File: src/rtl/seg7_pkg.sv
// Shared 7-segment definitions: active-low segment patterns (SEG[0]=a .. SEG[6]=g)
// and the special nibble codes used by the scan reader.
package seg7_pkg;

    localparam logic [0:6] SEG_0     = 7'b0000001;
    localparam logic [0:6] SEG_1     = 7'b1001111;
    localparam logic [0:6] SEG_2     = 7'b0010010;
    localparam logic [0:6] SEG_3     = 7'b0000110;
    localparam logic [0:6] SEG_4     = 7'b1001100;
    localparam logic [0:6] SEG_5     = 7'b0100100;
    localparam logic [0:6] SEG_6     = 7'b0100000;
    localparam logic [0:6] SEG_7     = 7'b0001111;
    localparam logic [0:6] SEG_8     = 7'b0000000;
    localparam logic [0:6] SEG_9     = 7'b0000100;
    localparam logic [0:6] SEG_BLANK = 7'b1111111;

    localparam logic [3:0] NIB_BLANK = 4'hF;
    localparam logic [3:0] NIB_ERR   = 4'hE;

    typedef enum logic {
        ST_EMPTY,
        ST_FULL
    } out_state_t;

endpackage

File: src/rtl/seg7_pattern_to_bcd.sv
// Combinational inverse decoder: active-low segment pattern to BCD nibble.
// Blank maps to NIB_BLANK without error; anything unrecognised maps to NIB_ERR.
module seg7_pattern_to_bcd
    import seg7_pkg::*;
(
    input  logic [0:6] seg,
    output logic [3:0] nibble,
    output logic       err
);

    always_comb begin
        nibble = NIB_ERR;
        err    = 1'b1;
        case (seg)
            SEG_0:     begin nibble = 4'd0;      err = 1'b0; end
            SEG_1:     begin nibble = 4'd1;      err = 1'b0; end
            SEG_2:     begin nibble = 4'd2;      err = 1'b0; end
            SEG_3:     begin nibble = 4'd3;      err = 1'b0; end
            SEG_4:     begin nibble = 4'd4;      err = 1'b0; end
            SEG_5:     begin nibble = 4'd5;      err = 1'b0; end
            SEG_6:     begin nibble = 4'd6;      err = 1'b0; end
            SEG_7:     begin nibble = 4'd7;      err = 1'b0; end
            SEG_8:     begin nibble = 4'd8;      err = 1'b0; end
            SEG_9:     begin nibble = 4'd9;      err = 1'b0; end
            SEG_BLANK: begin nibble = NIB_BLANK; err = 1'b0; end
            default:   begin nibble = NIB_ERR;   err = 1'b1; end
        endcase
    end

endmodule

File: src/rtl/seg7_scan_reader.sv
// Recovers BCD digits from a scanned active-low 7-segment bus and hands out
// completed frames over valid/ready; frames arriving while one is pending are dropped.
module seg7_scan_reader
    import seg7_pkg::*;
#(
    parameter int NDIG   = 4,
    parameter int STABLE = 4
) (
    input  logic                CLOCK_50,
    input  logic                RESET_N,
    input  logic [0:6]          SEG,
    input  logic [NDIG-1:0]     DIG_N,
    input  logic                READY,
    output logic [4*NDIG-1:0]   BCD,
    output logic [NDIG-1:0]     ERR,
    output logic                VALID,
    output logic                OVERRUN
);

    localparam int              SW      = NDIG + 7;
    localparam logic [NDIG-1:0] DIG_ONE = NDIG'(1);

    logic [SW-1:0]      samp, samp_prev;
    logic [3:0]         cnt, cnt_next;
    logic [NDIG-1:0]    samp_dig, dig_low, cap_mask, seen;
    logic [0:6]         samp_seg;
    logic               hold, dig_onehot, capture, frame_done;
    logic [3:0]         dec_nib;
    logic               dec_err;
    logic [4*NDIG-1:0]  shadow_bcd;
    logic [NDIG-1:0]    shadow_err;
    out_state_t         state, state_next;
    logic               load, overrun_next;

    assign samp_dig   = samp[SW-1:7];
    assign samp_seg   = samp[6:0];
    assign dig_low    = ~samp_dig;
    assign dig_onehot = (dig_low != '0) && ((dig_low & (dig_low - DIG_ONE)) == '0);
    assign hold       = (samp == samp_prev);

    // Capture fires once per hold, on the edge where the run length reaches STABLE.
    always_comb begin
        cnt_next = 4'd1;
        if (hold) begin
            cnt_next = (cnt >= 4'(STABLE)) ? cnt : cnt + 4'd1;
        end
    end

    assign capture    = hold && (cnt == 4'(STABLE - 1)) && dig_onehot;
    assign cap_mask   = capture ? dig_low : '0;
    assign frame_done = &seen;

    seg7_pattern_to_bcd u_dec (
        .seg    (samp_seg),
        .nibble (dec_nib),
        .err    (dec_err)
    );

    always_ff @(posedge CLOCK_50 or negedge RESET_N) begin
        if (!RESET_N) begin
            samp       <= '0;
            samp_prev  <= '0;
            cnt        <= '0;
            seen       <= '0;
            shadow_bcd <= '0;
            shadow_err <= '0;
        end else begin
            samp      <= {DIG_N, SEG};
            samp_prev <= samp;
            cnt       <= cnt_next;
            seen      <= (frame_done ? '0 : seen) | cap_mask;
            for (int i = 0; i < NDIG; i++) begin
                if (cap_mask[i]) begin
                    shadow_bcd[4*i +: 4] <= dec_nib;
                    shadow_err[i]        <= dec_err;
                end
            end
        end
    end

    // A completed frame is accepted when empty, or when the held frame is taken on the same edge.
    always_comb begin
        state_next   = state;
        load         = 1'b0;
        overrun_next = 1'b0;
        case (state)
            ST_EMPTY: begin
                if (frame_done) begin
                    load       = 1'b1;
                    state_next = ST_FULL;
                end
            end
            ST_FULL: begin
                if (READY) begin
                    if (frame_done) begin
                        load = 1'b1;
                    end else begin
                        state_next = ST_EMPTY;
                    end
                end else if (frame_done) begin
                    overrun_next = 1'b1;
                end
            end
            default: state_next = ST_EMPTY;
        endcase
    end

    always_ff @(posedge CLOCK_50 or negedge RESET_N) begin
        if (!RESET_N) begin
            state   <= ST_EMPTY;
            BCD     <= '0;
            ERR     <= '0;
            OVERRUN <= 1'b0;
        end else begin
            state   <= state_next;
            OVERRUN <= overrun_next;
            if (load) begin
                BCD <= shadow_bcd;
                ERR <= shadow_err;
            end
        end
    end

    assign VALID = (state == ST_FULL);

endmodule

File: config.mk
export PLATFORM = ihp-sg13g2
export DESIGN_NAME = seg7_scan_reader
export DESIGN_NICKNAME = d
export VERILOG_FILES = /design/src/rtl/seg7_pkg.sv /design/src/rtl/seg7_pattern_to_bcd.sv /design/src/rtl/seg7_scan_reader.sv
export SDC_FILE = /design/constraint.sdc
export NUM_CORES = 1
export LEC_CHECK = 0
export ABC_AREA = 1
export BUFFER_PORTS_ARGS = -buffer_cell sg13g2_buf_2
export CAP_MARGIN = 10
export CELL_PAD_IN_SITES_DETAIL_PLACEMENT = 1
export CELL_PAD_IN_SITES_GLOBAL_PLACEMENT = 1
export CORE_ASPECT_RATIO = 0.75
export CORE_MARGIN = 17
export CORE_UTILIZATION = 35
export CTS_CLUSTER_DIAMETER = 40
export DETAILED_ROUTE_END_ITERATION = 8
export PLACE_DENSITY = 0.68
export SETUP_SLACK_MARGIN = 0.05
export SLEW_MARGIN = 20
export SYNTH_ARGS = -nofsm -noshare
export SYNTH_HDL_FRONTEND = slang
export SYNTH_SLANG_ARGS = --single-unit
File: constraint.sdc
create_clock -name CLOCK_50 -period 1.1 [get_ports CLOCK_50]
set_input_delay 0.22 -clock CLOCK_50 [delete_from_list [all_inputs] [get_ports CLOCK_50]]
set_output_delay 0.22 -clock CLOCK_50 [all_outputs]
set_load 0.02 [all_outputs]
==> implementation parameters <==
Parameter                              Value

Worst setup path
  Worst-path cell with the longest stage delay    sg13g2_dfrbpq_2
  Data required time at the worst endpoint    ~1.3 ns
  Kind of end point of the critical path    flip-flop
  Worst path cell trace    xnor2_1 > buf_1 > nand4_1 > nor2_2 > nand3_1 > buf_4 > nand2_2 > nand2_1
  Critical path's largest stage delay    around 0.20 ns
  Cell family with most CP delay    simple AND/OR/NAND/NOR gates
  Crit start category    flip-flop
  Number of buffers and inverters on the critical path    2
  Crit path arrival time    ~1.4 ns
  Crit Path Class    flip-flop to flip-flop
  Maximum fanout along the worst path    6

Placement
  Final GP Congestion    approximately 0.47
  Placed cells    between 300 and 400
  Number of buffers added on ports    35
  Setup slack at placement    -0.104 ns
  Half-perimeter wire length after placement    approximately 7.3 mm

Floorplan
  Std-Cell Core Area    around 15000 um2
  Die Footprint    about 26000 um2
  Top-Level Pins    36
  Initial Utilization    a little over a third
  Num tapcells    0
  Overall die width    between 150 and 200 um
  Count of standard-cell rows    28
  Overall die height    ~140 um

Drt
  Number of routed nets with antenna violations    0
  First-iteration detailed-routing DRC count    between 80 and 90
  Metal3 WL post-DR    between 4 and 5 mm
  Total vias in the final route    roughly 2300
  DRC errors left    0
  Detail Route Metal4 WL    about 44 um
  Final WL    about 10 mm
  Via-to-Cell Ratio    roughly 5.3
  Routed length per instance    roughly 24 um
  Wire length the detailed router placed on Metal2    roughly 5.5 mm
  Pre-Repair DR Iteration Count    4

Synth
  Synthesized Nets    300
  Simple-gate portion of the synthesized area    between 20% and 30%
  Post-synthesis sequential area ratio    about 64%
  Cell area after synthesis    5520 um2
  Multiplexer share of the synthesized area    6.57%
  XOR/XNOR Fraction of Synth Area    about 3.4%
  Synthesized area per cell    19.3 um2
  Unique cell type count in the Yosys netlist    22
  Dominant combinational cell family by area after synthesis    simple AND/OR/NAND/NOR gates
  Post-synthesis instance total    286
  Warnings from Yosys    1
  Share of the synthesized area in compound gates (AO/OA/AOI/OAI)    ~1.1%
  FF+latch count, synth    72

Power and ir drop
  Combinational share of power    under 10%
  Final Power    slightly below 7000 uW
  Cell Pwr Density    ~900 nW/um2
  NetSw    ~1000 uW
  Power share of the clock group    around 45%
  Leakage power summed over all cells    around 0.50 uW
  Switching Fraction    ~15%
  Pint    5860 uW
  Worst vdd ir    about 27000 uV
  Share of total power in sequential cells    roughly half

Timing
  Max Clock Skew    around 0.018 ns
  Max-slew violation count    0
  Highest Clock Rate    between 800 and 900 MHz
  Hold Worst Slack    roughly 0.16 ns
  RSZ-0062 raised after global routing    true
  Share of the clock period used by the worst path after layout    107%
  Final hold viol count    0
  Final critical-path required period    ~1.2 ns
  Setup slack after layout    -0.0801 ns
  Final setup violation count    24
  Slew headroom    90.9%
  Max-fanout violation count    1
  Measured slew at the worst slew-check pin    between 0.2 and 0.25 ns

Global routing
  Number of antenna violations at the first check in global routing    0
  Global router's overall resource usage    just under 6%
  Wire length of the first global-routing pass    around 16 mm
  Total overflow reported by the global router    0
  Pin count of the biggest net entering global routing    17
  Via count of the first global-routing pass    2616

Worst hold path
  Hold Path Class    input pin to flip-flop

Clocking
  Clk sink count    72
  Clock tree from TritonCTS    done
  CTS Root Buffer Type    sg13g2_buf_8
  Clock input transition at the sequential cells of the worst setup and hold paths    approximately 0.03 ns
  Later-pin clock latency in the skew report    0.30 ns
  Num CTS Buffers    17
  Clock buffer depth    2
  H-tree depth reported by CTS    4

Run
  Count of maximum capacitance violations    0

Status
  Failing checks    max-fanout violations, negative setup slack
  Status    complete, but fails checks

Final layout
  Final nets    between 400 and 500
  Antenna cells    0
  Share of post-route cells with drive strength above 1    between 30% and 40%
  End-of-flow core utilization    roughly 50%
  Finished Layout Cells    approximately 430
  Area Growth Syn to Fin    38.7%
-- area by class of cell --
class                      count  area (um2)
fill                         981        7630
clock inverter                 8        43.5
timing repair buffer         117        1170
sequential                    72        3540
clock buffer                  17         749
multi-input combinational    190        2030
inverter                      21         120
-- cell usage after synthesis, drive strengths merged --
| cell | count | area share, % |
|---|---|---|
| nor2b | 4 | 0.72 |
| mux2 | 20 | 6.6 |
| nand2b | 1 | 0.16 |
| xnor2 | 13 | 3.4 |
| nand4 | 1 | 0.20 |
| o21ai | 4 | 0.66 |
| a21oi | 3 | 0.49 |
| nand2 | 99 | 13 |
| dfrbpq | 72 | 64 |
| or2 | 1 | 0.16 |
| nor4 | 2 | 0.59 |
| nand3 | 12 | 2.0 |
| buf | 3 | 0.69 |
| inv | 21 | 2.1 |
| nor2 | 21 | 3.0 |
| nor3 | 9 | 2.3 |
-- worst reg2reg max path, delay by kind of cell, from the launching register on --
family,cells,stage delay [ns]
simple gates,5,0.47
flops,1,0.20
xor+xnor,1,0.15
buf+inv,2,0.23
-- power by group through the flow --
stage / logic (uW) / clock network (uW) / registers (uW)
floorplan: 69.2 / 0 / 3600
global placement: 181 / 0 / 3590
detailed placement: 188 / 0 / 3590
CTS: 218 / 3140 / 3570
global route: 263 / 3290 / 3570
finish: 235 / 3100 / 3570
-- registers in the layout, summed over array words and instances, names as in the netlist --
| signal | flops |
|---|---|
| cnt | 4 |
| shadow_err | 4 |
| OVERRUN | 1 |
| VALID | 1 |
| samp | 11 |
| ERR | 4 |
| BCD | 16 |
| shadow_bcd | 16 |
| samp_prev | 11 |
| seen | 4 |
-- placed cells by master, fill, tap and decap left out, drive strengths merged --
master       Yosys  routed
a21oi            3       3
dlygate4sd3      0      11
xnor2           13      13
mux2            20      20
nand3           12      12
nand2b           1       1
buf              3     123
nor4             2       2
nand2           99      99
inv             21      29
o21ai            4       4
nand4            1       1
nor2b            4       4
or2              1       1
nor3             9       9
dfrbpq          72      72
nor2            21      21
-- kinds of logic after synthesis --
| group | count (synthesis) |
|---|---|
| multiplexers | 20 |
| AND/OR/NAND/NOR | 150 |
| XOR/XNOR | 13 |
| buffers and inverters | 24 |
| AO/OA/AOI/OAI | 7 |
| flip-flops | 72 |
-- per-stage QoR --
| stage | area (um2) | setup TNS [ns] |
|---|---|---|
| floorplan | 5520 | 0 |
| global placement | 6340 | -0.823 |
| detailed placement | 6340 | -1.44 |
| CTS | 7440 | -0.366 |
| global route | 7660 | -3.49 |
| finish | 7660 | -1.35 |
-- per-layer routing --
layer | up-vias | track usage, % | share of wire (%)
Metal1 | 1244 | - | -
Metal2 | 1006 | 13.9 | 54
Metal4 | 0 | 0 | 0.43
Metal3 | 9 | 9.89 | 45
Metal5 | - | 0 | 0
-- what timing repair did --
item	4_1_cts	5_1_grt
setup buffers	7	8
pin swaps	35	22
gates resized for setup	39	23
endpoints found under the setup margin	40	38
endpoints found under the hold margin	7	4
hold buffers	7	4
-- worst paths after layout --
kind,slack [ns],from,end,cells after the start
hold reg to reg,0.23,samp[8],samp_prev[8],0
min in group asynchronous,0.18,RESET_N,shadow_bcd[2],1
hold / removal,0.16,READY,OVERRUN,3
setup reg to reg,-0.08,samp[9],shadow_bcd[7],8
max in group asynchronous,0.61,RESET_N,BCD[6],2
setup / recovery,-0.08,samp[9],shadow_bcd[7],8
Power figures use the tool's default switching activity.
